`config.mk`:
```
export PLATFORM = asap7
export DESIGN_NAME = trace_scheduler
export DESIGN_NICKNAME = d
export VERILOG_FILES = /design/src/rtl/trace_scheduler.sv
export SDC_FILE = /design/constraint.sdc
export NUM_CORES = 1
export LEC_CHECK = 0
export BUFFER_PORTS_ARGS = -buffer_cell BUFx4_ASAP7_75t_R
export CAP_MARGIN = 40
export CORE_MARGIN = 1.2
export CORE_UTILIZATION = 30
export CORNER = TC
export DETAILED_ROUTE_END_ITERATION = 10
export SLEW_MARGIN = 20
export SYNTH_ARGS = -nofsm -noshare
export SYNTH_HDL_FRONTEND = slang
export SYNTH_SLANG_ARGS = --single-unit
export TNS_END_PERCENT = 50
```
`constraint.sdc`:
```
# times in ps, capacitances in fF
create_clock -name clk -period 750 [get_ports clk]
set_input_delay 150 -clock clk [delete_from_list [all_inputs] [get_ports clk]]
set_output_delay 150 -clock clk [all_outputs]
set_load 2 [all_outputs]
```
`src/rtl/trace_scheduler.sv`:
```
// Per-frame sequencer for the column ray tracer: snapshots the host camera set and gates
// the tracer into the VBLANK window. Optional cycle statistics under TRACE_SCHED_STATS_EN.
module trace_scheduler #(
  parameter int FW               = 16,
  parameter int TRACE_START_LINE = 480,
  parameter int TRACE_END_LINE   = 524,
  parameter int H_LAST           = 799,
  parameter int LAST_COL         = 639,
  parameter int CYC_W            = 16
) (
  input  logic             clk,
  input  logic             reset,
  input  logic [9:0]       hpos,
  input  logic [9:0]       vpos,
  input  logic [FW-1:0]    host_px,
  input  logic [FW-1:0]    host_py,
  input  logic [FW-1:0]    host_fx,
  input  logic [FW-1:0]    host_fy,
  input  logic [FW-1:0]    host_vx,
  input  logic [FW-1:0]    host_vy,
  input  logic             host_commit,
  input  logic             overrun_clr,
  input  logic             trace_store,
  input  logic [9:0]       trace_column,
  output logic             trace_en,
  output logic [FW-1:0]    playerX,
  output logic [FW-1:0]    playerY,
  output logic [FW-1:0]    facingX,
  output logic [FW-1:0]    facingY,
  output logic [FW-1:0]    vplaneX,
  output logic [FW-1:0]    vplaneY,
  output logic [10:0]      frame_count,
  output logic             trace_done,
  output logic             overrun,
`ifdef TRACE_SCHED_STATS_EN
  output logic [CYC_W-1:0] last_cycles,
  output logic [CYC_W-1:0] max_cycles,
`endif
  output logic             pending_valid
);

  typedef enum logic [2:0] {
    IDLE  = 3'd0,
    LOAD  = 3'd1,
    RUN   = 3'd2,
    DONE  = 3'd3,
    ABORT = 3'd4
  } state_e;

  state_e               state_q, state_d;
  logic [5:0][FW-1:0]   pend_q, pend_d;
  logic [5:0][FW-1:0]   act_q, act_d;
  logic [5:0][FW-1:0]   host_vec;
  logic                 pend_valid_q, pend_valid_d;
  logic [10:0]          frame_q, frame_d;
  logic                 trace_en_q, trace_en_d;
  logic                 trace_done_q, trace_done_d;
  logic                 overrun_q, overrun_d;
  logic                 start_evt, end_evt, done_hit;

  // Vector slots: 0=px 1=py 2=fx 3=fy 4=vx 5=vy
  assign host_vec = {host_vy, host_vx, host_fy, host_fx, host_py, host_px};

  assign start_evt = (vpos == 10'(TRACE_START_LINE)) && (hpos == 10'd0);
  assign end_evt   = (vpos == 10'(TRACE_END_LINE)) && (hpos == 10'(H_LAST));
  assign done_hit  = trace_store && (trace_column == 10'(LAST_COL));

  always_comb begin
    state_d      = state_q;
    pend_d       = pend_q;
    pend_valid_d = pend_valid_q;
    act_d        = act_q;
    frame_d      = frame_q;
    case (state_q)
      IDLE: begin
        if (start_evt) state_d = LOAD;
        else           state_d = IDLE;
      end
      LOAD: begin
        if (pend_valid_q) begin
          act_d        = pend_q;
          pend_valid_d = 1'b0;
        end else begin
          act_d        = act_q;
        end
        frame_d = frame_q + 11'd1;
        state_d = RUN;
      end
      RUN: begin
        // Completion takes priority over the window closing in the same cycle.
        if (done_hit)     state_d = DONE;
        else if (end_evt) state_d = ABORT;
        else              state_d = RUN;
      end
      DONE:    state_d = IDLE;
      ABORT:   state_d = IDLE;
      default: state_d = IDLE;
    endcase

    // A commit in LOAD lands after the snapshot above, so it waits for the next frame.
    if (host_commit) begin
      pend_d       = host_vec;
      pend_valid_d = 1'b1;
    end else begin
      pend_d       = pend_d;
    end

    trace_en_d   = (state_d == RUN);
    trace_done_d = (state_d == DONE);

    overrun_d = overrun_q;
    if (state_d == ABORT)  overrun_d = 1'b1;
    else if (overrun_clr)  overrun_d = 1'b0;
    else                   overrun_d = overrun_q;
  end

  always_ff @(posedge clk or posedge reset) begin
    if (reset) begin
      state_q      <= IDLE;
      pend_q       <= '0;
      pend_valid_q <= 1'b0;
      act_q        <= '0;
      frame_q      <= 11'd0;
      trace_en_q   <= 1'b0;
      trace_done_q <= 1'b0;
      overrun_q    <= 1'b0;
    end else begin
      state_q      <= state_d;
      pend_q       <= pend_d;
      pend_valid_q <= pend_valid_d;
      act_q        <= act_d;
      frame_q      <= frame_d;
      trace_en_q   <= trace_en_d;
      trace_done_q <= trace_done_d;
      overrun_q    <= overrun_d;
    end
  end

`ifdef TRACE_SCHED_STATS_EN
  logic [CYC_W-1:0] cyc_q, cyc_d;
  logic [CYC_W-1:0] last_q, last_d;
  logic [CYC_W-1:0] max_q, max_d;

  always_comb begin
    cyc_d  = cyc_q;
    last_d = last_q;
    max_d  = max_q;
    if (state_q == LOAD)                     cyc_d = '0;
    else if (state_q == RUN && cyc_q != '1)  cyc_d = cyc_q + CYC_W'(1);
    else                                     cyc_d = cyc_q;

    if (state_q == DONE) begin
      last_d = cyc_q;
      if (overrun_clr || (cyc_q > max_q)) max_d = cyc_q;
      else                                max_d = max_q;
    end else if (overrun_clr) begin
      max_d = '0;
    end else begin
      max_d = max_q;
    end
  end

  always_ff @(posedge clk or posedge reset) begin
    if (reset) begin
      cyc_q  <= '0;
      last_q <= '0;
      max_q  <= '0;
    end else begin
      cyc_q  <= cyc_d;
      last_q <= last_d;
      max_q  <= max_d;
    end
  end

  assign last_cycles = last_q;
  assign max_cycles  = max_q;
`endif

  assign trace_en      = trace_en_q;
  assign trace_done    = trace_done_q;
  assign overrun       = overrun_q;
  assign pending_valid = pend_valid_q;
  assign frame_count   = frame_q;
  assign playerX       = act_q[0];
  assign playerY       = act_q[1];
  assign facingX       = act_q[2];
  assign facingY       = act_q[3];
  assign vplaneX       = act_q[4];
  assign vplaneY       = act_q[5];

endmodule
```
; Yosys cells after proc, flatten, opt, wreduce, memory -nomap -nowiden
; Cells that the tools add are included.
[classes]
n_reduce_logical = 8
eq_ne = 9
muxes = 8
addsub = 1
[op_table]
columns = operator, count
row1 = "10-bit == test, second input constant", 3
row2 = "11-bit by 1-bit adder with 11-bit output, second input constant", 1
row3 = "10-bit by 9-bit == test with 1-bit output, second input constant", 1
row4 = 10-bit logical NOT, 1
row5 = "3-bit by 2-bit == test with 1-bit output, second input constant", 3
row6 = 3-bit case mux with 3 select lines, 1
row7 = 3-bit two-way mux, 2
row8 = 1-bit two-way mux, 5
row9 = 2-bit nonzero test, 2
row10 = "3-bit by 1-bit == test with 1-bit output, second input constant", 1
row11 = "3-bit == test, second input constant", 1
row12 = 1-bit logical AND, 3
row13 = 3-bit logical NOT, 1
row14 = 2-bit AND reduction, 1
[word_totals]
regBits = 210
inputBits = 131
output_inout_bits = 111
word_cells = 44

; Logic depth before layout (Yosys ltp)
; Gate-level depths: netlist of the first run.
[depth]
depth_word = 7
ltp_mapped = 7
ltp_nobuf = 5

; Worst setup path after synthesis of the first run
; Ideal clock, no wire load.
[synth_path]
kind = input port to flip-flop
start = input port vpos[7]
end = register overrun_q (netlist: overrun)
t_arrival_ps = 282.5
path_buffers = 0
setup_slack_ps = 447.0
t_required_ps = 729.5
setup_ps = 20.5
path_stages = 5
cell_sequence = OR2x2 -> OR5x1 -> OR3x1 -> NOR2x1 -> AO22x1
[synth_between]
elab_chain_cells = 7
[synth_lines]
columns = element, line
row1 = from (decl), 14  ; input logic [9:0] vpos,
row2 = 10-bit == test, 65  ; assign end_evt = (vpos == 10'(TRACE_END_LINE)) && (hpos == 10'(H_LAST));
row3 = 1-bit logical AND, 65
row4 = 3-bit two-way mux, 92  ; else if (end_evt) state_d = ABORT;
row5 = 3-bit two-way mux, 91  ; if (done_hit) state_d = DONE;
row6 = 3-bit case mux with 3 select lines (*), 74  ; case (state_q)
row7 = 3-bit == test (*), 112  ; if (state_d == ABORT) overrun_d = 1'b1;
row8 = 1-bit two-way mux or 2-bit nonzero test (tied branches), -
row9 = to (signal assigned), 135  ; overrun_q <= overrun_d;
row10 = to (decl), 58  ; logic overrun_q, overrun_d;
; Mark *: on every way between the ends. The rest lies on a longest branch, timed or not.
; A chain may end at the register's enable or synchronous reset.

==> flow_metrics.env, run 1 <==
export IMPL_critPathSlowestCell="BUFx24"
export IMPL_synth_compound_area_share_pct=15.6
export IMPL_cts_resized_gates=0
export IMPL_p_per_area_mw_per_mm2=3410
export IMPL_synth_xor_area_share_pct=1.25
export IMPL_drc=0
export IMPL_grt_start_max_net_pins=136
export IMPL_totalWireLength_um=2760
export IMPL_crit_type="input pin to register"
export IMPL_cts_tree="built"
export IMPL_final_cell_mix="BUFx4, DFFASRHQNx1, TIEHIx1, NAND2x1, OA21x2"
export IMPL_max_cap_viol_count=0
export IMPL_fin_skew_ps=8.76
export IMPL_synth_seq_area_share_pct=60.8
export IMPL_fp_dieW_um=23.3
export IMPL_dp_slack_ps=318
export IMPL_final_hold_violation_count=0
export IMPL_peakVddDrop_v=0.00118
export IMPL_slew_headroom_pct=32.2
export IMPL_wire_per_inst_um=1.93
export IMPL_seqCellArea_um2=79.6
export IMPL_path_clk_slew_ps=15
export IMPL_vias=8555
export IMPL_hold_path_class="register to register"
export IMPL_multiInputGateArea_um2=43.1
export IMPL_synth_comb_area_leader="simple AND/OR/NAND/NOR gates"
export IMPL_status="completed"
export IMPL_num_antenna_cells=0
export IMPL_critPathArrivalTime_ps=469
export IMPL_fillers=2088
export IMPL_reg2reg_depth=7
export IMPL_gr_total_overflow=0
export IMPL_ios=242
export IMPL_cp_slowest_stage_delay_ps=50
export IMPL_worstReg2RegStart="state_q[2]"
export IMPL_cts_root_buffer="BUFx4"
export IMPL_m2_length_um=1070
export IMPL_place_port_buffers=241
export IMPL_rows=76
export IMPL_rsz0062_at_grt="no"
export IMPL_max_freq_mhz=2540
export IMPL_first_pass_iters=4
export IMPL_area_delta_synth_final_pct=33.9
export IMPL_start_util_pct=30.6
export IMPL_r2r_end="vplaneY[9]"
export IMPL_endpoint_kind="register"
export IMPL_layout_min_cycle_time_ps=393
export IMPL_grt_pass1_wl_um=4340
export IMPL_insertion_delay_ps=101
export IMPL_drive_above_1_share_pct=39.7
export IMPL_drtIter0Drc=188
export IMPL_crit_fanout=75
export IMPL_yosys_most_used_dff="DFFASRHQNx1"
export IMPL_avgSynthCellArea_um2=0.161
export IMPL_syn_area_um2=131
export IMPL_ys_ff_latch=210
export IMPL_cts_max_level=1
export IMPL_reg2reg_setup_slack_ps=383
export IMPL_grtUsageTotal_pct=6.15
export IMPL_required_ps=826
export IMPL_wl_m3_um=1240
export IMPL_setup_ws_ps=357
export IMPL_synth_top_area_share_pct=60.8
export IMPL_gp_congestion=0.532
export IMPL_fin_cells=1430
export IMPL_post_place_cells=1381
export IMPL_synth_area_leaders="DFFASRHQNx1, OA21x2, NAND2x1"
export IMPL_clockBufferDepth=3
export IMPL_synth_top_cell_by_area="DFFASRHQNx1"
export IMPL_ys_warn_count=1
export IMPL_dp_hpwl_um=1950
export IMPL_dieArea_um2=543
export IMPL_yosys_area_share_adder_pct=0
export IMPL_setup_tns_final_ps=0
export IMPL_endpoint="pend_q[41]"
export IMPL_worst_slew_pin_slew_ps=217
export IMPL_finalPower_uw=598
export IMPL_setup_viol=0
export IMPL_cts_buffers=27
export IMPL_detail_route_antenna_nets=0
export IMPL_nNetsFinal=1392
export IMPL_hold_buffers=0
export IMPL_final_common_cell="BUFx4"
export IMPL_clock_sinks=210
export IMPL_slew_viol_final=0
export IMPL_grt_pass1_vias=8115
export IMPL_startpoint="host_commit"
export IMPL_viasPerCell=5.98
export IMPL_cts_setup_buffers=0
export IMPL_dieHeight_um=23.3
export IMPL_async_reset_ff_share_pct=100
export IMPL_worstPathCellList="BUFx4 > INVx4 > BUFx24 > BUFx10 > NAND2x1 > OA21x2"
export IMPL_p_leak_uw=0.144
export IMPL_m4_length_um=298
export IMPL_synth_simple_area_share_pct=16.0
export IMPL_period_share_pct=52.4
export IMPL_synthCells=813
export IMPL_core_area_um2=428
export IMPL_start_kind="input pin"
export IMPL_ys_types=23
-- final cells by class --
cell class | count | area share, %
tie cells | 210 | 5.24
clock buffers | 44 | 3.72
clock inverters | 2 | 0.0831
multi-input cells | 441 | 24.5
repair buffers | 251 | 15.5
well taps | 152 | 2.53
inverters | 120 | 3.04
flip-flops and latches | 210 | 45.4
-- worst min-delay path by stage --
stage               slack (ps)        from  depth (start not counted)     endpoint
floorplan                   57   pend_q[0]                          1   playerX[0]
global placement            58  pend_q[13]                          1  playerX[13]
detailed placement          59  pend_q[26]                          1  playerY[10]
CTS                         50  pend_q[22]                          1   playerY[6]
global route                52  pend_q[22]                          1   playerY[6]
finish                      51  pend_q[22]                          1   playerY[6]
-- critical path: cells and delay by family --
kind | cells | cell delay, ps
AO/OA/AOI/OAI | 1 | 28
buffers and inverters | 4 | 145
AND/OR/NAND/NOR | 1 | 45
-- power by group --
| part | internal [uW] | switching, uW |
|---|---|---|
| logic | 34.2 | 30.8 |
| clock network | 162 | 118 |
| registers | 241 | 12.0 |
-- synth_stat cells, drive strengths merged, types with 3 or more instances --
library cell  count
AOI21            25
OR5               3
XNOR2            10
OA21            167
INV             120
NOR2              4
AND4              5
BUF              41
OR3              10
OR2               3
OR4               6
NAND2           173
DFFASRHQN       210
AND2             28
-- registers in the layout, summed over array words and instances (netlist names), 3 cells and up --
signal       cells
state_q          3
vplaneY         16
playerX         16
pend_q          96
facingY         16
facingX         16
playerY         16
frame_count     11
vplaneX         16
-- kinds of logic (layout without fill, tap and decap cells) --
logic type / after synthesis / after routing
AOI/OAI and AO/OA: 196 / 196
xor gates and xnor gates: 10 / 10
buffers and inverters: 161 / 417
DFF: 210 / 210
other: 1 / 210
and+or+nand+nor: 235 / 235
-- metrics by stage --
stage               area (um2)  hold slack [ps]  utilization [%]
floorplan                  140             56.8                -
global route               175             51.7             41.0
global placement           167             57.6             39.1
finish                     175             51.2             41.0
detailed placement         167             58.7             39.1
CTS                        174             49.7             40.7
-- metal layers --
metal | share of wire [%] | GRT usage (%)
M4 | 11 | 2.99
M3 | 45 | 11.5
M7 | 0 | 0
M6 | 0 | 0
M2 | 39 | 13.7
M5 | 5.5 | 2.27
Note: power is estimated with default switching activity, not from simulation.
==> run 2, diff against run 1 <==
- clock period: 750 -> 410 ps (I/O delays scaled with it)
==> run 2 against run 1 <==
  * Power grew 93%
  * Routed wire length rose by 1.5%
  * Sequential power increased by 83%
  * Cell area increased by 0.47%
  * Non-clock buffer count increased by 10
  * Sequential cell count did not move
  * Final cell count up 1.0%
  * Sequential share of layout area down 0.21 points
  * Global-route usage rose by 0.090 points
  * Count of clock-buffer cells in the layout is 3 higher
  * Worst hold slack worse by 40 ps
  * Critical path type is now register to register
  * Largest cell class unchanged
  * Largest power group unchanged
  * Highest routed layer is now M6
==> flow_metrics.env, run 2 (synthesis results as in run 1) <==
export IMPL_status="completed"
export IMPL_max_freq_mhz=3080
export IMPL_p_per_area_mw_per_mm2=6550
export IMPL_largest_reg_flops=96
export IMPL_p_leak_uw=0.144
export IMPL_reg2reg_depth=6
export IMPL_place_port_buffers=241
export IMPL_clkPwrFrac_pct=49.7
export IMPL_critPathArrivalTime_ps=404
export IMPL_slew_viol_final=0
export IMPL_gp_congestion=0.532
export IMPL_totalWireLength_um=2800
export IMPL_dieHeight_um=23.3
export IMPL_swShare_pct=26.6
export IMPL_cts_setup_buffers=0
export IMPL_post_place_cells=1390
export IMPL_num_antenna_cells=0
export IMPL_slew_headroom_pct=41.8
export IMPL_period_share_pct=79.2
export IMPL_final_cell_mix="BUFx4, DFFASRHQNx1, TIEHIx1, NAND2x1, OA21x2"
export IMPL_insertion_delay_ps=100
export IMPL_combPwrFrac_pct=10.3
export IMPL_grt_pass1_wl_um=4360
export IMPL_crit_type="register to register"
export IMPL_rsz0062_at_grt="no"
export IMPL_required_ps=489
export IMPL_drc=0
export IMPL_grt_pass1_vias=8205
export IMPL_cts_root_buffer="BUFx4"
export IMPL_final_common_cell="BUFx4"
export IMPL_drive_above_1_share_pct=40.4
export IMPL_vias=8625
export IMPL_setup_ws_ps=85.1
export IMPL_first_pass_iters=2
export IMPL_dp_hpwl_um=2070
export IMPL_cts_resized_gates=0
export IMPL_grtUsageTotal_pct=6.24
export IMPL_peakVddDrop_v=0.00343
export IMPL_dp_slack_ps=111
export IMPL_fillers=2118
export IMPL_crit_fanout=54
export IMPL_path_clk_slew_ps=16
export IMPL_cts_buffers=28
export IMPL_detail_route_antenna_nets=0
export IMPL_fin_util_pct=41.2
export IMPL_finalPower_uw=1150
export IMPL_clock_sinks=210
export IMPL_drtIter0Drc=169
export IMPL_cts_tree="built"
export IMPL_fp_dieW_um=23.3
export IMPL_p_int_uw=847
export IMPL_area_delta_synth_final_pct=34.6
export IMPL_fin_cells=1445
export IMPL_whs_path_depth=2
export IMPL_final_hold_violation_count=0
export IMPL_top_register="pend_q"
export IMPL_power_switching_uw=307
export IMPL_wire_per_inst_um=1.94
export IMPL_fin_skew_ps=7.15
export IMPL_core_area_um2=428
export IMPL_layout_min_cycle_time_ps=325
export IMPL_rows=76
export IMPL_gr_total_overflow=0
export IMPL_cts_max_level=1
export IMPL_nNetsFinal=1403
export IMPL_viasPerCell=5.97
export IMPL_dieArea_um2=543
export IMPL_worst_slew_pin_slew_ps=186
export IMPL_setup_viol=0
export IMPL_hold_path_class="input pin to register"
export IMPL_start_kind="register"
export IMPL_grt_start_max_net_pins=59
export IMPL_setup_tns_final_ps=0
export IMPL_endpoint_kind="register"
export IMPL_ios=242
export IMPL_start_util_pct=30.6
export IMPL_p_seq_share_pct=40.0
export IMPL_hold_buffers=0
export IMPL_clockBufferDepth=3
export IMPL_max_cap_viol_count=0
==> run 2: power by group through the flow <==
stage          Combinational [uW]  Sequential (uW)  Clock (uW)
3_5_place_dp                  119              472           0
2_1_floorplan                75.3              471           0
4_1_cts                       119              462         586
3_3_place_gp                  118              471           0
5_1_grt                       126              463         610
6_report                      119              462         574
==> run 2: per-layer routing <==
layer	global-route usage, %	wire (um)	up-vias
M1	-	-	3244
M2	13.9	1070	4769
M3	11.4	1220	455
M4	3.54	346	153
M5	2.10	162	4
M6	0	3	0
M7	0	0	-
==> run 2: per-stage QoR <==
step	hold slack [ps]	cell area, um2
after floorplan	56.8	140
final	11.0	176
after global placement	57.2	168
after CTS	0.411	176
after detailed placement	58.2	168
after global routing	0.0298	176
==> run 2: worst paths after layout <==
| kind | slack (ps) | endpoint | start |
|---|---|---|---|
| worst min-delay path | 11 | pend_q[78] | host_vx[14] |
| worst min register to register | 50 | playerX[0] | pend_q[0] |
| max in group asynchronous | 279 | facingY[14] | reset |
| worst max-delay path | 85 | vplaneX[8] | state_q[2] |
| min in group asynchronous | 17 | vplaneX[0] | reset |
| worst max register to register | 85 | vplaneX[8] | state_q[2] |
==> run 2: cell type report <==
cell class | instances | area (um2) | share of cell area [%]
sequential | 210 | 79.6 | 45.2
inverter | 120 | 5.37 | 3.04
clock inverter | 4 | 0.321 | 0.182
tie | 210 | 9.19 | 5.21
clock buffer | 47 | 7.44 | 4.22
multi-input combinational | 441 | 43.1 | 24.4
timing repair buffer | 261 | 26.8 | 15.2
tap | 152 | 4.43 | 2.52
==> run 2: critical path: stages, from the launching register on <==
cell and delay, ps:
DFFASRHQNx1 69, NAND2x2 25, NOR2x1 25, AND2x2 50, BUFx10 42, NAND2x1 28, OA21x2 25
==> run 3, diff against run 2 <==
- ABC_AREA: unset -> 1
- clock period: 410 -> 290 ps (I/O delays scaled with it)
==> run 3 against run 2 <==
  * Die area rose by 1.1%
  * Critical path depth is 4 lower
  * Power is 34% higher
  * Sequential cell count unchanged
  * Synthesized cell count increased by 2.8%
  * Sequential power is 37% higher
  * Worst hold slack worse by 4.1 ps
  * Combinational power grew 76%
  * Global-route usage grew 0.16 points
  * First-iteration DRC count up 38%
  * Register-to-register slack worse by 62 ps
  * Critical endpoint is now frame_count[0]
  * Largest cell class unchanged
==> flow_metrics.env, run 3 <==
export IMPL_status="completed"
export IMPL_fin_util_pct=43.7
export IMPL_cts_root_buffer="BUFx4"
export IMPL_fin_area_um2=190
export IMPL_m2_length_um=1060
export IMPL_rows=77
export IMPL_ys_types=26
export IMPL_synthCells=836
export IMPL_critPathArrivalTime_ps=216
export IMPL_fp_dieW_um=23.4
export IMPL_final_hold_violation_count=0
export IMPL_cts_tree="built"
export IMPL_start_kind="register"
export IMPL_drc=0
export IMPL_cts_buffers=26
export IMPL_grt_pass1_vias=9196
export IMPL_cts_max_level=1
export IMPL_final_common_cell="BUFx4"
export IMPL_area_delta_synth_final_pct=43.6
export IMPL_insertion_delay_ps=101
export IMPL_grtUsageTotal_pct=6.40
export IMPL_detail_route_antenna_nets=0
export IMPL_async_reset_ff_share_pct=100
export IMPL_place_port_buffers=241
export IMPL_syn_area_um2=133
export IMPL_place_area_um2=169
export IMPL_setup_viol=0
export IMPL_viasPerCell=5.60
export IMPL_fillers=2092
export IMPL_drtIter0Drc=234
export IMPL_reg2reg_setup_slack_ps=23
export IMPL_m4_length_um=313
export IMPL_drive_above_1_share_pct=37.5
export IMPL_grt_pass1_wl_um=4690
export IMPL_required_ps=232
export IMPL_nNetsFinal=1636
export IMPL_post_place_cells=1433
export IMPL_path_clk_slew_ps=15
export IMPL_dp_hpwl_um=2140
export IMPL_ios=242
export IMPL_yosysMostFrequentCell="NOR2x1"
export IMPL_cp_slowest_stage_delay_ps=73
export IMPL_max_freq_mhz=3650
export IMPL_hold_path_class="input pin to register"
export IMPL_yosys_most_used_dff="DFFASRHQNx1"
export IMPL_wire_per_inst_um=1.74
export IMPL_max_cap_viol_count=0
export IMPL_largest_reg_flops=96
export IMPL_fin_cells=1670
export IMPL_first_pass_iters=3
export IMPL_crit_fanout=4
export IMPL_num_antenna_cells=0
export IMPL_ys_warn_count=1
export IMPL_vias=9356
export IMPL_slew_viol_final=0
export IMPL_wl_m3_um=1360
export IMPL_p_per_area_mw_per_mm2=8120
export IMPL_top_register="pend_q"
export IMPL_critPathSlowestCell="DFFASRHQNx1"
export IMPL_dieArea_um2=549
export IMPL_peakVddDrop_v=0.00367
export IMPL_layout_min_cycle_time_ps=274
export IMPL_p_leak_uw=0.151
export IMPL_critPathBufInv=2
export IMPL_start_util_pct=30.4
export IMPL_worst_slew_pin_slew_ps=119
export IMPL_synth_top_area_share_pct=60.0
export IMPL_core_area_um2=436
export IMPL_final_cell_mix="BUFx4, NOR2x1, DFFASRHQNx1, TIEHIx1, BUFx2"
export IMPL_avgSynthCellArea_um2=0.159
export IMPL_gp_congestion=0.533
export IMPL_clock_sinks=210
export IMPL_fin_skew_ps=9.14
export IMPL_dieHeight_um=23.4
export IMPL_synth_top_cell_by_area="DFFASRHQNx1"
export IMPL_slew_headroom_pct=62.7
export IMPL_crit_type="register to output port"
export IMPL_clockBufferDepth=3
export IMPL_worstPathCellList="INVx1 > BUFx4"
export IMPL_critical_path_top_delay_family="flip-flops"
export IMPL_synthTopCellsByCount="NOR2x1, DFFASRHQNx1, AO21x1, INVx1, AO21x2"
export IMPL_period_share_pct=94.6
export IMPL_endpoint_kind="output port"
export IMPL_gr_total_overflow=0
export IMPL_totalWireLength_um=2910
export IMPL_synth_seq_area_share_pct=60.0
export IMPL_grt_start_max_net_pins=44
export IMPL_synth_area_leaders="DFFASRHQNx1, NOR2x1, AO21x1"
export IMPL_ys_ff_latch=210
run 3: final cells by class:
class                      count  area [um2]  area share, %
tie                          210        9.19           4.82
multi-input combinational    461        42.4           22.3
inverter                     121        5.48           2.88
tap                          154        4.49           2.36
clock buffer                  39        6.31           3.32
timing repair buffer         475        42.9           22.5
sequential                   210        79.6           41.8
run 3: cell families after synthesis:
| logic type | count (synthesis) | share of synthesized area [%] |
|---|---|---|
| other cells | 1 | 0.0330 |
| buf+inv | 164 | 7.93 |
| xor+xnor | 7 | 0.847 |
| flops | 210 | 60.0 |
| compound gates | 202 | 13.8 |
| simple gates | 252 | 17.4 |
run 3: final timing paths:
kind / from / to / cells past startpoint
worst max-delay path: frame_count[0] / frame_count[0] / 2
worst min-delay path: host_px[5] / pend_q[5] / 3
worst max register to register: state_q[2] / playerX[15] / 7
min in group asynchronous: reset / facingY[0] / 4
max in group asynchronous: reset / pend_q[95] / 5
worst min register to register: vplaneX[6] / vplaneX[6] / 2
run 3: stage by stage:
step	setup TNS (ps)	setup WS (ps)	power, uW	hold WS (ps)
after floorplan	0	44.7	745	65.1
after global placement	0	32.6	811	69.9
after detailed placement	0	29.5	812	69.9
after CTS	0	0.763	1560	0.198
after global routing	-0.0312	-0.0312	1610	1.71
final	0	15.7	1550	6.92
run 3: power breakdown:
group / total (uW) / switching (uW) / internal (uW) / leakage, uW
Clock: 703 / 290 / 413 / 0.00854
Sequential: 633 / 31.7 / 602 / 0.0328
Combinational: 209 / 95.6 / 114 / 0.110
run 3: what timing repair did:
action | CTS | global route
hold buffers | 182 | 13
pin swaps | 0 | 0
endpoints found under the hold margin | 132 | 13
resized for setup | 1 | 7
endpoints found under the setup margin | 1 | 7
setup buffers | 0 | 3
run 3: routing by layer:
| layer | global-route usage (%) | share of wire, % | vias to the layer above |
|---|---|---|---|
| M7 | 0 | 0 | - |
| M6 | 0 | 0 | 0 |
| M5 | 2.44 | 6.0 | 0 |
| M4 | 2.72 | 11 | 174 |
| M3 | 12.6 | 47 | 486 |
| M2 | 13.7 | 37 | 4995 |
| M1 | - | - | 3701 |
run 3: worst register-to-register path, stage by stage (launching register included):
cell and delay [ps]:
DFFASRHQNx1 78, NAND3x2 38, INVx3 16, NAND2x2 17, BUFx6f 23, BUFx3 38
NOR2x1 22, AO21x2 27
